<file path="src/rtl/diff_job_sequencer.sv">
// Job FIFO, ap_ctrl_hs launcher and result collector for one diff-equation solver.
// A watchdog aborts a hung solver and emits a flagged zero result.
module diff_job_sequencer #(
    parameter int DW      = 32,
    parameter int DEPTH   = 4,
    parameter int TIMEOUT = 1024
) (
    input  logic          ap_clk,
    input  logic          ap_rst,

    input  logic          job_valid,
    output logic          job_ready,
    input  logic [DW-1:0] job_x,
    input  logic [DW-1:0] job_dx,
    input  logic [DW-1:0] job_u,
    input  logic [DW-1:0] job_a,
    input  logic [DW-1:0] job_y,

    output logic          solver_start,
    output logic          solver_rst,
    input  logic          solver_done,
    input  logic          solver_ready,
    input  logic [DW-1:0] solver_return,
    output logic [DW-1:0] solver_x,
    output logic [DW-1:0] solver_dx,
    output logic [DW-1:0] solver_u,
    output logic [DW-1:0] solver_a,
    output logic [DW-1:0] solver_y,

    output logic          res_valid,
    input  logic          res_ready,
    output logic [DW-1:0] res_data,
    output logic          res_timeout,
    output logic [15:0]   jobs_done,
    output logic          busy
);

    localparam int AW = $clog2(DEPTH);
    localparam int WW = $clog2(TIMEOUT);
    localparam int EW = 5 * DW;
    localparam logic [WW-1:0] WD_LAST = WW'(TIMEOUT - 1);

    typedef enum logic [1:0] {
        S_IDLE,
        S_RUN,
        S_OUT
    } state_t;

    state_t        state;
    logic [EW-1:0] mem [DEPTH];
    logic [AW:0]   wr_ptr;
    logic [AW:0]   rd_ptr;
    logic [WW-1:0] wd;
    logic          abort_pulse;

    logic empty;
    logic full;
    logic push;
    logic pop;
    logic done_hit;
    logic wd_hit;

    assign empty = (wr_ptr == rd_ptr);
    assign full  = (wr_ptr[AW] != rd_ptr[AW]) &&
                   (wr_ptr[AW-1:0] == rd_ptr[AW-1:0]);

    assign job_ready = !full && !ap_rst;
    assign push      = job_valid && job_ready;

    assign done_hit = (state == S_RUN) && solver_done;
    assign wd_hit   = (state == S_RUN) && !solver_done && (wd == WD_LAST);
    assign pop      = done_hit || wd_hit;

    assign {solver_x, solver_dx, solver_u, solver_a, solver_y} =
        mem[rd_ptr[AW-1:0]];

    assign solver_start = (state == S_RUN);
    assign solver_rst   = ap_rst | abort_pulse;
    assign res_valid    = (state == S_OUT);
    assign busy         = !ap_rst && ((state != S_IDLE) || !empty);

    // Storage is not reset; only the pointers define occupancy.
    always_ff @(posedge ap_clk) begin
        if (push) begin
            mem[wr_ptr[AW-1:0]] <= {job_x, job_dx, job_u, job_a, job_y};
        end
    end

    always_ff @(posedge ap_clk) begin
        if (ap_rst) begin
            wr_ptr <= '0;
            rd_ptr <= '0;
        end else begin
            if (push) begin
                wr_ptr <= wr_ptr + 1'b1;
            end
            if (pop) begin
                rd_ptr <= rd_ptr + 1'b1;
            end
        end
    end

    always_ff @(posedge ap_clk) begin
        if (ap_rst) begin
            state       <= S_IDLE;
            wd          <= '0;
            abort_pulse <= 1'b0;
            res_data    <= '0;
            res_timeout <= 1'b0;
            jobs_done   <= '0;
        end else begin
            abort_pulse <= 1'b0;
            unique case (state)
                S_IDLE: begin
                    if (!empty) begin
                        state <= S_RUN;
                        wd    <= '0;
                    end
                end
                S_RUN: begin
                    // A done on the last watchdog cycle still wins.
                    if (solver_done) begin
                        res_data    <= solver_return;
                        res_timeout <= 1'b0;
                        state       <= S_OUT;
                    end else if (wd == WD_LAST) begin
                        res_data    <= '0;
                        res_timeout <= 1'b1;
                        abort_pulse <= 1'b1;
                        state       <= S_OUT;
                    end else begin
                        wd <= wd + 1'b1;
                    end
                end
                S_OUT: begin
                    if (res_ready) begin
                        jobs_done <= jobs_done + 16'd1;
                        state     <= S_IDLE;
                    end
                end
                default: state <= S_IDLE;
            endcase
        end
    end

    logic unused_ok;
    assign unused_ok = solver_ready;

endmodule
</file>
<file path="config.mk">
export PLATFORM = asap7
export DESIGN_NAME = diff_job_sequencer
export DESIGN_NICKNAME = d
export VERILOG_FILES = /design/src/rtl/diff_job_sequencer.sv
export SDC_FILE = /design/constraint.sdc
export NUM_CORES = 1
export LEC_CHECK = 0
export ABC_AREA = 1
export ABC_CLOCK_PERIOD_IN_PS = 666
export BUFFER_PORTS_ARGS = -buffer_cell BUFx2_ASAP7_75t_R
export CORE_MARGIN = 1
export CORE_UTILIZATION = 50
export CORNER = WC
export CTS_CLUSTER_DIAMETER = 25
export DETAILED_ROUTE_END_ITERATION = 8
export PLACE_DENSITY_LB_ADDON = 0.3
export SLEW_MARGIN = 20
export SYNTH_ARGS = -nofsm -noshare
export SYNTH_HDL_FRONTEND = slang
export SYNTH_SLANG_ARGS = --single-unit
</file>
<file path="constraint.sdc">
# times in ps, capacitances in fF
create_clock -name ap_clk -period 666 [get_ports ap_clk]
set_input_delay 133.2 -clock ap_clk [delete_from_list [all_inputs] [get_ports ap_clk]]
set_output_delay 133.2 -clock ap_clk [all_outputs]
set_load 5 [all_outputs]
</file>
* Word-level counts from Yosys, hierarchy flattened
Memories as Yosys holds them, arrays and structs flattened. A register that Yosys moved wholly into a read port is not among the register bits.
Cells that the tools add are included.
** Word-level totals
- Flip-flop bits (word level) :: 68
- Memory bits (writable) :: 640
- Input bits :: 198
- Output and inout port bits :: 214
- Logic and storage cells :: 66
- Memories kept :: 1
** Memory list
- mem :: depth 4, width 160, rd ports 1, clocked after memory_dff 1, wr ports 1, RTL line 50 : logic [EW-1:0] mem [DEPTH];
** Operators by class
- $add $sub $neg :: 4
- Equal/unequal tests :: 11
- Muxes and demuxes :: 18
- Bitwise operators :: 2
- Reductions and logical operators :: 22
** Operators with widths (count)
- two-way mux 32 bit :: 2
- two-way mux 10 bit :: 3
- one-hot mux 10 bit (2 select lines) :: 1
- adder 16 x 1 -> 16 bit, second input constant :: 1
- two-way mux 2 bit :: 6
- adder 10 x 1 -> 10 bit, second input constant :: 1
- equality test 10 bit, second input constant :: 1
- logical AND 1 bit :: 7
- adder 3 x 1 -> 3 bit, second input constant :: 2
- inequality test 2 bit, second input constant :: 3
- one-hot mux 2 bit (3 select lines) :: 1
- nonzero test 2 bit :: 3
- two-way mux 1 bit :: 5
- zero test 1 bit :: 4
- AND reduction 2 bit :: 2
- AND reduction 4 bit :: 1
- equality test 3 bit :: 1
- inequality test 3 x 1 -> 1 bit, second input constant :: 1
- AND reduction 3 bit :: 1
- OR reduction 3 bit :: 1
- equality test 2 x 1 -> 1 bit, second input constant :: 1
- equality test 2 bit :: 1
- equality test 2 bit, second input constant :: 1
- zero test 2 bit :: 1
- other kinds (5) :: 6

* Logic depth before layout (Yosys ltp)
Gate-level depths: netlist (run 1).
- Word-level depth :: 7
- Depth in mapped cells :: 11
- Depth with buffers taken out :: 9

* Least setup slack after synthesis (run 1)
Ideal clock, no wire load.
- Path kind :: reg-to-output
- From :: register with a tool-made name
- To :: output port solver_a[27]
- Data arrival time :: 357.3 ps
- Data required time :: 532.8 ps
- Path slack :: 175.5 ps
- Stages on the path, launching flop included :: 8
- Path buffers :: 3
- Path through :: DFFHQNx1 -> BUFx2 -> INVx1 -> BUFx2 -> BUFx2 -> AO21x1 -> AO21x1 -> NAND2x1
** RTL lines
- end, declared :: RTL line 27 : output logic [DW-1:0] solver_a,

==> summary.md, run 1 <==
| Metric | Value |
|---|---|
| Number of storage elements in the synthesis netlist | `710` |
| Area Overhead vs Synth | `6.414%` |
| Status | `completed` |
| Switching pwr | `slightly below 1 mW` |
| Setup Viol. Count Final | `0` |
| Setup TNS | `0 ps` |
| Aggregate global routing overflow | `0` |
| Cell count after synthesis | `roughly 4.3k` |
| TritonCTS clock tree | `built` |
| Clk pin slew, worst setup/hold paths | `24 ps` |
| Worst hold path class | `input pin to register` |
| Die Height | `around 36 um` |
| Finished layout cell area | `609.8 sq um` |
| Busiest grt layer | `M2` |
| Headroom to the max-slew limit | `0.2670` |
| Clock tree buffer depth | `3` |
| Largest net degree at the start of global routing | `68` |
| Core Footprint | `0.001141 sq mm` |
| Weighted congestion at the end of routability-driven global placement | `between 0.5 and 0.6` |
| Clock Skews | `approximately 13 ps` |
| Initial drt markers | `roughly 1.1k` |
| Signal arrival time at the worst endpoint | `between 500 and 600 ps` |
| CTS H-Tree Depth | `2` |
| Number of hold violations in the final report | `0` |
| Final period utilization | `0.9869` |
| Net count of the mapped netlist | `roughly 4.5k` |
| Worst Path Required | `roughly 530 ps` |
| Detailed-route vias per instance | `~7.7` |
| Hold Path Cell Cnt | `3` |
| Residual DRC count | `0` |
| Final design utilization | `0.5345` |
| Sequential share of power | `0.467` |
| Final antenna-violating net count | `0` |
| Wirelength per Cell | `2.469 um` |
| Synth Area per Inst | `around 0.13 sq um` |
| Register cell area after layout | `approximately 210 sq um` |
| Worst Reg-to-Reg Cells | `9` |
| Post-placement worst setup slack | `78.34 ps` |
| Post-CTS Hold Fix Bufs | `0` |
| Worst Hold End | `res_data[1]` |
| Nets | `4622` |
| Net Sw Frac | `0.3047` |
| Leakage component of the power | `approximately 6800 nW` |
| Synth area leader | `DFFHQNx1_ASAP7_75t_R` |
| DR vias | `36.94k` |
| Total count of max-transition violations in the final report | `0` |
| Share of synthesized area occupied by flip-flops and latches | `0.3613` |
| Post-route minimum period | `between 600 and 700 ps` |
| Power, Total | `around 3.3 mW` |
| Initial cell density of the core | `0.5023` |
| Overall die width | `between 30 and 40 um` |
| CP max FO | `13` |
| Comb pwr share | `0.295` |
| Via count of the first global-routing pass | `around 33k` |
| Final WS setup | `~8.7 ps` |
| Max capacitance violation total | `0` |
| Count of cell types in the netlist | `28` |
| Area share of the largest cell type after synthesis | `0.3613` |
| Placed inst area | `between 500 and 600 sq um` |
| Clock Sink Count | `710` |
| Top area cells in the synthesized netlist | `DFFHQNx1_ASAP7_75t_R, AO21x1_ASAP7_75t_R, NAND3x1_ASAP7_75t_R` |
| Count of placed standard cells in the final layout, fillers left out | `about 4.8k` |
| Yosys warnings | `1` |
| Worst slew pin tran | `234.6 ps` |
| GRT M2 Usage | `0.2540` |
| Count of input and output buffers | `410` |
| Number of fill cells | `approximately 5.8k` |
| Placed cell count | `4646` |
| Area of the multi-input gates | `about 310 sq um` |
| Worst Setup End Kind | `primary output` |
| Clock buffer count from CTS | `43` |
| Endpoint of the worst register-to-register path | `mem[0][141]` |
| Half-perimeter wire length after detailed placement | `7086 um` |
| Hold Path Origin | `solver_return[1]` |
| Origin of the critical flop-to-flop path | `wr_ptr[1]` |
| Die area | `0.001286 sq mm` |
| Total Routing Usage GR | `0.1049` |
| Hold Slack | `25.22 ps` |
| Clk Tree Root Cell | `BUFx8_ASAP7_75t_R` |
| Number of diodes added for antenna fixing | `0` |
| Max VDD drop | `~2.2 mV` |
| Power Internal | `~2.3 mW` |
| PwrDens | `around 5300 mW/mm^2` |
| Site row count | `roughly 130` |
| Total iterations of the first detailed-routing run | `4` |
| GR Util M4 | `0.03348` |
| Post-synthesis instance area | `about 570 sq um` |
| Number of top-level design ports | `between 400 and 500` |
| Final WL | `11780 um` |
| Share of post-route cells with drive strength above 1 | `0.1629` |
| Global-route wire length before repair | `between 15000 and 20000 um` |
| Start-to-end type of the worst setup path | `register to primary output` |
| Power share of the clock group | `0.238` |
| Clock network latency to the later pin of the worst-skew pair | `about 140 ps` |
| Global routing M3 resource utilization | `0.2021` |
| Maximum achievable frequency | `approximately 1500 MHz` |
| Startpoint type of the worst setup path | `register` |
| Unrepaired setup endpoints after global routing | `yes` |
| Reg-to-reg slack, setup | `84 ps` |
## worst max-delay path, cell delays in order (launching register included)
cell                  delay [ps]
DFFHQNx3_ASAP7_75t_R         112
BUFx12f_ASAP7_75t_R           42
BUFx8_ASAP7_75t_R             50
BUFx12f_ASAP7_75t_R           37
AO21x1_ASAP7_75t_R            32
AO21x1_ASAP7_75t_R            35
NAND2x1_ASAP7_75t_R           23
BUFx3_ASAP7_75t_R             39
## how the worst max path moves through the flow
stage	start	endpoint	slack (ps)	cells past startpoint
global route	register	solver_x[7]	-19	7
floorplan	register	solver_a[27]	176	7
detailed placement	register	solver_dx[22]	78	6
finish	register	solver_dx[6]	9	7
CTS	register	solver_dx[13]	-8	7
global placement	register	solver_x[11]	79	6
## cells by family (layout without fill, tap and decap cells)
logic type	after synthesis	in the layout	synth area share
simple gates	1621	1621	0.3318
compound gates	1358	1358	0.2106
flops	710	710	0.3613
buf+inv	650	758	0.09378
xor+xnor	9	9	0.002544
## registers in the layout (all words and copies together), names as in the netlist, named ones only
register and flops:
wd 10, abort_pulse 1, state 2, res_timeout 1
wr_ptr 3, rd_ptr 3, res_data 32, mem 640
jobs_done 16
## layout by cell type (no fill, tap or decap), types with 8 or more instances in the layout
master                synthesis  final
AO21x1_ASAP7_75t_R         1291   1290
NAND2x1_ASAP7_75t_R         895    895
DFFHQNx1_ASAP7_75t_R        710    708
NAND3x1_ASAP7_75t_R         645    645
BUFx2_ASAP7_75t_R           420    322
BUFx3_ASAP7_75t_R             7    165
INVx1_ASAP7_75t_R            85     83
AOI21x1_ASAP7_75t_R          52     52
BUFx16f_ASAP7_75t_R           0     47
BUFx6f_ASAP7_75t_R           79     43
BUFx12f_ASAP7_75t_R           7     33
NOR2x1_ASAP7_75t_R           28     25
NAND2x2_ASAP7_75t_R          20     20
BUFx4f_ASAP7_75t_R            3     20
AND3x1_ASAP7_75t_R           17     17
BUFx5_ASAP7_75t_R             6     14
BUFx8_ASAP7_75t_R             0      9
BUFx10_ASAP7_75t_R            0      9
AND2x2_ASAP7_75t_R            8      8
## cell usage after synthesis, drive strengths merged
master  number
AO21      1291
OAI21        7
XOR2         8
AND2         8
DFFHQN     710
AOI211       1
AND3        17
NOR2        29
BUF        565
OA21         7
NAND2      915
NOR3         1
OR2          1
INV         85
AND4         1
NAND3      645
OR3          4
XNOR2        1
AOI21       52
## routing by layer
layer  up-vias  share of wire  wire length (um)
M1       14600              -                 -
M2       20370           0.40              4733
M3        1654           0.47              5483
M4         308          0.096              1131
M5           8          0.036               426
M6           0       0.000085                 1
M7           -              0                 0
## final cells by class
cell class / count / area share
clock buffers: 70 / 0.02816
clock inverters: 7 / 0.001387
inverters: 85 / 0.006431
multi-input cells: 2988 / 0.5124
flip-flops and latches: 710 / 0.3396
well taps: 313 / 0.01497
repair buffers: 594 / 0.09673
repair inverters: 2 / 0.0003108
## power by group through the flow
| stage | clock, mW | combinational, mW | sequential, mW |
|---|---|---|---|
| 2_1_floorplan | 0 | 0.804 | 1.54 |
| 3_3_place_gp | 0 | 0.911 | 1.55 |
| 4_1_cts | 0.784 | 0.954 | 1.52 |
| 5_1_grt | 0.814 | 1.01 | 1.54 |
| 3_5_place_dp | 0 | 0.917 | 1.56 |
| 6_report | 0.776 | 0.961 | 1.52 |
## what timing repair did
action                                  4_1_cts  5_1_grt
endpoints found under the hold margin         0        0
endpoints found under the setup margin      160      160
pin swaps                                    12       15
cloned                                       14       20
gates resized for setup                     241       75
setup buffers                                 9        4
(Power assumes the default switching activity.)
==> run 2: changes to the inputs <==
--- a/config.mk
+++ b/config.mk
@@ -8,3 +8,2 @@
 export ABC_AREA = 1
-export ABC_CLOCK_PERIOD_IN_PS = 666
 export BUFFER_PORTS_ARGS = -buffer_cell BUFx2_ASAP7_75t_R
==> constraint.sdc (replaced) <==
# times in ps, capacitances in fF
create_clock -name ap_clk -period 666 [get_ports ap_clk]
set_input_delay 66.6 -clock ap_clk [delete_from_list [all_inputs] [get_ports ap_clk]]
set_output_delay 66.6 -clock ap_clk [all_outputs]
set_load 5 [all_outputs]
==> summary.md, run 2 (synthesized netlist as in run 1, its figures left out) <==
| Metric | Value |
|---|---|
| Maximum achievable frequency | `1557 MHz (+2.3%)` |
| Clock tree buffer depth | `3 (unchanged)` |
| Post-route minimum period | `642.4 ps (-14.92 ps)` |
| CTS H-Tree Depth | `2 (unchanged)` |
| Power share of the clock group | `0.251 (+0.013)` |
| CP max FO | `31 (+18)` |
| Setup Viol. Count Final | `0 (unchanged)` |
| Worst Setup End Kind | `primary output` |
| Clock buffer count from CTS | `43 (unchanged)` |
| Clock Sink Count | `710 (unchanged)` |
| Initial cell density of the core | `0.5023 (unchanged)` |
| Share of post-route cells with drive strength above 1 | `0.2274 (+0.06450)` |
| Total iterations of the first detailed-routing run | `5 (+1)` |
| Number of diodes added for antenna fixing | `0 (unchanged)` |
| Unrepaired setup endpoints after global routing | `no` |
| Aggregate global routing overflow | `0 (unchanged)` |
| Power Internal | `2.302 mW (+1.9%)` |
| Setup TNS | `0 ps (unchanged)` |
| Final period utilization | `0.9645 (-0.02240)` |
| DR vias | `38.00k (+2.9%)` |
| Nets | `4992 (+8.0%)` |
| Clock network latency to the later pin of the worst-skew pair | `143 ps (about the same)` |
| Max VDD drop | `2.468 mV (+11%)` |
| Die area | `0.001286 sq mm (unchanged)` |
| Final WL | `11280 um (-4.2%)` |
| Initial drt markers | `789 (-25%)` |
| Switching pwr | `0.9920 mW (about the same)` |
| Residual DRC count | `0 (unchanged)` |
| Largest net degree at the start of global routing | `72 (+5.9%)` |
| Via count of the first global-routing pass | `34.80k (+5.8%)` |
| Core Footprint | `0.001141 sq mm (unchanged)` |
| Most used cells in the layout excluding fill and tap cells | `AO21x1_ASAP7_75t_R, NAND2x1_ASAP7_75t_R, BUFx2_ASAP7_75t_R` |
| Wirelength per Cell | `2.195 um (-11%)` |
| Signal arrival time at the worst endpoint | `576 ps (+52 ps)` |
| Number of top-level design ports | `412 (unchanged)` |
| Clk pin slew, worst setup/hold paths | `28 ps (+4 ps)` |
| PwrDens | `5254 mW/mm^2 (-1.6%)` |
| Most common library cell in the layout ignoring fill and taps | `AO21x1_ASAP7_75t_R` |
| Start-to-end type of the worst setup path | `register to primary output` |
| Area Overhead vs Synth | `9.599%` |
| Worst Path Required | `599 ps (+67 ps)` |
| Max capacitance violation total | `0 (unchanged)` |
| Net Sw Frac | `0.3006 (-0.004157)` |
| Half-perimeter wire length after detailed placement | `7114 um (+0.40%)` |
| Die Height | `35.86 um (unchanged)` |
| Detailed-route vias per instance | `7.391 (-4.6%)` |
| Reg-to-reg slack, setup | `98 ps (+14 ps)` |
| Sequential share of power | `0.461 (-0.006)` |
| Number of hold violations in the final report | `0 (unchanged)` |
| Count of input and output buffers | `410 (unchanged)` |
| Global-route wire length before repair | `17690 um (+0.67%)` |
| Total count of max-transition violations in the final report | `0 (unchanged)` |
| Status | `completed` |
| Overall die width | `35.86 um (unchanged)` |
| Comb pwr share | `0.288 (-0.007)` |
| Clock Skews | `14.21 ps (+0.8660 ps)` |
| TritonCTS clock tree | `built` |
| Power, Total | `3.300 mW (+1.3%)` |
| Weighted congestion at the end of routability-driven global placement | `0.5537 (about the same)` |
| Worst slew pin tran | `237.6 ps (+3.040 ps)` |
| Headroom to the max-slew limit | `0.2575 (-0.009501)` |
| Worst hold path class | `input pin to register` |
| Final antenna-violating net count | `0 (unchanged)` |
| Clk Tree Root Cell | `BUFx8_ASAP7_75t_R` |
| Total Routing Usage GR | `0.1035 (-0.001396)` |
| Startpoint type of the worst setup path | `register` |
| Number of flip-flops under the largest register name | `640 (unchanged)` |
| Leakage component of the power | `6756 nW (-0.63%)` |
| Site row count | `125 (unchanged)` |
[run 2: layout make-up]
type,instances,area [sq um]
inverter,85,4.068
multi-input combinational,2988,312.5
tap,313,9.127
timing repair buffer,966,75.52
clock buffer,75,19.25
clock inverter,4,0.5395
sequential,710,207.1
fill,5671,512.8
[run 2: timing repair]
item,in CTS,in global routing
gates cloned,0,0
endpoints found under the setup margin,154,51
hold buffers,398,10
setup buffers,2,2
hold endpoints to repair,689,15
resized for setup,14,8
[run 2: worst paths after layout]
kind	startpoint	end	cells past startpoint
setup / recovery	register	solver_a[9]	7
hold / removal	solver_return[26]	res_data[26]	5
setup reg to reg	wr_ptr[1]	mem[0][116]	10
hold reg to reg	wd[9]	wd[9]	1
[run 2: critical path, cell delays in order (launching register included)]
cell	delay, ps
DFFHQNx3_ASAP7_75t_R	133
BUFx12f_ASAP7_75t_R	43
BUFx16f_ASAP7_75t_R	35
BUFx16f_ASAP7_75t_R	45
AO21x1_ASAP7_75t_R	42
AO21x1_ASAP7_75t_R	36
NAND2x1_ASAP7_75t_R	22
BUFx2_ASAP7_75t_R	47
[run 2: per-layer routing]
metal  global-route usage  vias up  wire, um
M4                0.02908      291      1028
M5                0.01883        4       315
M3                 0.2105     1704      5498
M6                      0        0         5
M7                      0        -         0
M2                 0.2451    20650      4438
M1                      -    15350         -
[run 2: per-stage QoR]
step / instance area [sq um] / util / setup slack [ps] / cells / hold slack (ps)
final: 628.1 / 0.5505 / 23.61 / 5141 / 9.301
after global routing: 628.1 / 0.5505 / 1.788 / 5141 / 0.02393
after CTS: 626.3 / 0.5489 / 5.004 / 5127 / 0.08185
after global placement: 576.8 / 0.5055 / 101.4 / 4648 / 81.54
after floorplan: 573.1 / - / 215.5 / 4348 / 79.10
after detailed placement: 576.8 / 0.5055 / 104.3 / 4648 / 82.68
[run 2: power groups by stage]
stage	Combinational, mW	Clock, mW	Sequential, mW
after detailed placement	0.919	0	1.56
after CTS	0.956	0.838	1.52
after global placement	0.912	0	1.55
after floorplan	0.804	0	1.54
after global routing	0.999	0.868	1.53
final	0.951	0.828	1.52
==> run 3: changes to the inputs <==
==> constraint.sdc (replaced) <==
# times in ps, capacitances in fF
create_clock -name ap_clk -period 666 [get_ports ap_clk]
set_input_delay 33.3 -clock ap_clk [delete_from_list [all_inputs] [get_ports ap_clk]]
set_output_delay 33.3 -clock ap_clk [all_outputs]
set_load 5 [all_outputs]
==> summary.md, run 3 (synthesized netlist as in run 1, its figures left out) <==
| Metric | Value |
|---|---|
| Status | `completed` |
| Worst Reg-to-Reg Cells | `11 (+1)` |
| Clock Sink Count | `710 (unchanged)` |
| Total Routing Usage GR | `0.1090 (+0.005479)` |
| Hold Path Origin | `job_valid` |
| Buf+Inv Stages, Crit Path | `3 (-1)` |
| Overall die width | `35.86 um (unchanged)` |
| Final antenna-violating net count | `0 (unchanged)` |
| Die Height | `35.86 um (unchanged)` |
| Number of top-level design ports | `412 (unchanged)` |
| Area Overhead vs Synth | `14.09%` |
| Detailed-route vias per instance | `7.296 (-1.3%)` |
| Count of placed standard cells in the final layout, fillers left out | `5521 (+7.4%)` |
| Post-route minimum period | `635.0 ps (-7.342 ps)` |
| Largest net degree at the start of global routing | `70 (-2.8%)` |
| Placed cell count | `4663 (+0.32%)` |
| Headroom to the max-slew limit | `0.2717 (+0.01423)` |
| Number of diodes added for antenna fixing | `0 (unchanged)` |
| CTS H-Tree Depth | `2 (unchanged)` |
| Worst Hold End | `wr_ptr[1]` |
| Unrepaired setup endpoints after global routing | `no` |
| Die area | `0.001286 sq mm (unchanged)` |
| Signal arrival time at the worst endpoint | `602 ps (+26 ps)` |
| Origin of the critical flop-to-flop path | `rd_ptr[0]` |
| Share of post-route cells with drive strength above 1 | `0.2838 (+0.05637)` |
| Via count of the first global-routing pass | `37.55k (+7.9%)` |
| Count of input and output buffers | `410 (unchanged)` |
| Worst Setup End Kind | `primary output` |
| Number of flip-flops under the largest register name | `640 (unchanged)` |
| Leakage component of the power | `7206 nW (+6.7%)` |
| Nets | `5374 (+7.7%)` |
| Startpoint type of the worst setup path | `register` |
| Initial cell density of the core | `0.5023 (unchanged)` |
| Cell Chain, Critical Path | `BUFx6f, BUFx6f, AO21x1, AO21x1, NAND2x1, BUFx2` |
| Worst slew pin tran | `233.1 ps (-4.554 ps)` |
| Aggregate global routing overflow | `0 (unchanged)` |
| Clock Skews | `14.97 ps (+0.7597 ps)` |
| Max capacitance violation total | `0 (unchanged)` |
| Clock network latency to the later pin of the worst-skew pair | `144 ps (about the same)` |
| Final period utilization | `0.9535 (-0.01102)` |
| Clock buffer count from CTS | `42 (-2.3%)` |
| Residual DRC count | `0 (unchanged)` |
| Number of hold violations in the final report | `0 (unchanged)` |
| Cell family with most CP delay | `buffers and inverters` |
| Reg-to-reg slack, setup | `86 ps (-12 ps)` |
| Total iterations of the first detailed-routing run | `6 (+1)` |
| Clk Tree Root Cell | `BUFx8_ASAP7_75t_R` |
| Setup Viol. Count Final | `0 (unchanged)` |
| Final WS setup | `30.95 ps (+7.342 ps)` |
| Initial drt markers | `900 (+14%)` |
| Start-to-end type of the worst setup path | `register to primary output` |
| Clock tree buffer depth | `3 (unchanged)` |
| Half-perimeter wire length after detailed placement | `7235 um (+1.7%)` |
| Max VDD drop | `2.298 mV (-6.9%)` |
| Clk pin slew, worst setup/hold paths | `24 ps (-4 ps)` |
| Worst hold path class | `input pin to register` |
| TritonCTS clock tree | `built` |
| Worst Path Required | `633 ps (+33 ps)` |
| Post-placement worst setup slack | `102.6 ps (-1.748 ps)` |
| Endpoint of the worst register-to-register path | `mem[2][93]` |
| Slowest stage delay, CP | `120 ps (-13 ps)` |
| Total count of max-transition violations in the final report | `0 (unchanged)` |
| Power, Total | `3.281 mW (-0.57%)` |
| Critical-path top delay cell | `DFFHQNx3_ASAP7_75t_R` |
| Wirelength per Cell | `2.143 um (-2.4%)` |
| Site row count | `125 (unchanged)` |
| Core Footprint | `0.001141 sq mm (unchanged)` |
| PwrDens | `5019 mW/mm^2 (-4.5%)` |
| Global-route wire length before repair | `18730 um (+5.9%)` |
| Most common library cell in the layout ignoring fill and taps | `AO21x1_ASAP7_75t_R` |
| DR vias | `40.28k (+6.0%)` |
| Final WL | `11830 um (+4.8%)` |
| Maximum achievable frequency | `1575 MHz (+1.2%)` |
| Hold Path Cell Cnt | `7 (+2)` |
| CP max FO | `57 (+84%)` |
| Weighted congestion at the end of routability-driven global placement | `0.5507 (-0.54%)` |
| Setup TNS | `0 ps (unchanged)` |
| Most used cells in the layout excluding fill and tap cells | `AO21x1_ASAP7_75t_R, BUFx2_ASAP7_75t_R, NAND2x1_ASAP7_75t_R` |
[run 3: cell count changes in the layout (fill, tap and decap cells not counted), moves of 2 or more]
cell and change:
BUFx24_ASAP7_75t_R -2, INVx3_ASAP7_75t_R +3, BUFx5_ASAP7_75t_R +3, BUFx2_ASAP7_75t_R +384, BUFx16f_ASAP7_75t_R -4, INVx5_ASAP7_75t_R +3, BUFx4f_ASAP7_75t_R -6
[run 3: worst register-to-register path: cells and delay by family, from the launching register on]
| kind | cells | stage delay, ps |
|---|---|---|
| AO/OA/AOI/OAI | 1 | 33 |
| XOR/XNOR | 1 | 53 |
| AND/OR/NAND/NOR | 4 | 138 |
| flip-flops | 1 | 112 |
| buffers and inverters | 5 | 229 |
[run 3: worst max path at each step]
stage,endpoint,slack (ps),depth (start not counted)
6_report,solver_u[1],31,6
5_1_grt,solver_a[17],5,6
4_1_cts,solver_u[8],2,6
3_5_place_dp,mem[3][43],103,10
3_3_place_gp,mem[2][43],108,10
2_1_floorplan,mem[0][121],216,10
[run 3: layout make-up]
class                           instances  area (sq um)
Sequential cell                       710         207.1
Fill cell                            5599         487.0
Clock buffer                           66         17.10
Multi-Input combinational cell       2988         312.5
Inverter                               85         4.053
Timing Repair Buffer                 1349         102.9
Clock inverter                         10         1.108
Tap cell                              313         9.127
[run 3: what timing repair did]
action,4_1_cts,5_1_grt
setup buffers,0,1
hold buffers,779,0
endpoints found under the hold margin,688,0
resized for setup,2,5
pin swaps,0,0
setup endpoints to repair,96,87
cloned,0,0
[run 3: report_power, final]
part	internal, mW	switching [mW]	total [mW]
clock network	0.426	0.360	0.787
registers	1.40	0.115	1.52
logic	0.437	0.531	0.973
total	2.27	1.01	3.28
[run 3: routing by layer]
layer	vias to the layer above	GRT usage	share of wire	wire, um
M1	16110	-	-	-
M2	21920	0.2538	0.38	4447
M3	1945	0.2290	0.50	5925
M4	304	0.02834	0.098	1155
M5	4	0.01702	0.025	301
M6	0	0	0	0
M7	-	0	0	0
[run 3: metrics by stage]
stage	hold WS (ps)	instance area, sq um	utilization
floorplan	47.84	573.1	-
global placement	75.74	578.0	0.5066
detailed placement	76.66	578.0	0.5066
CTS	6.872	653.1	0.5724
global route	9.487	653.8	0.5731
finish	16.66	653.8	0.5731
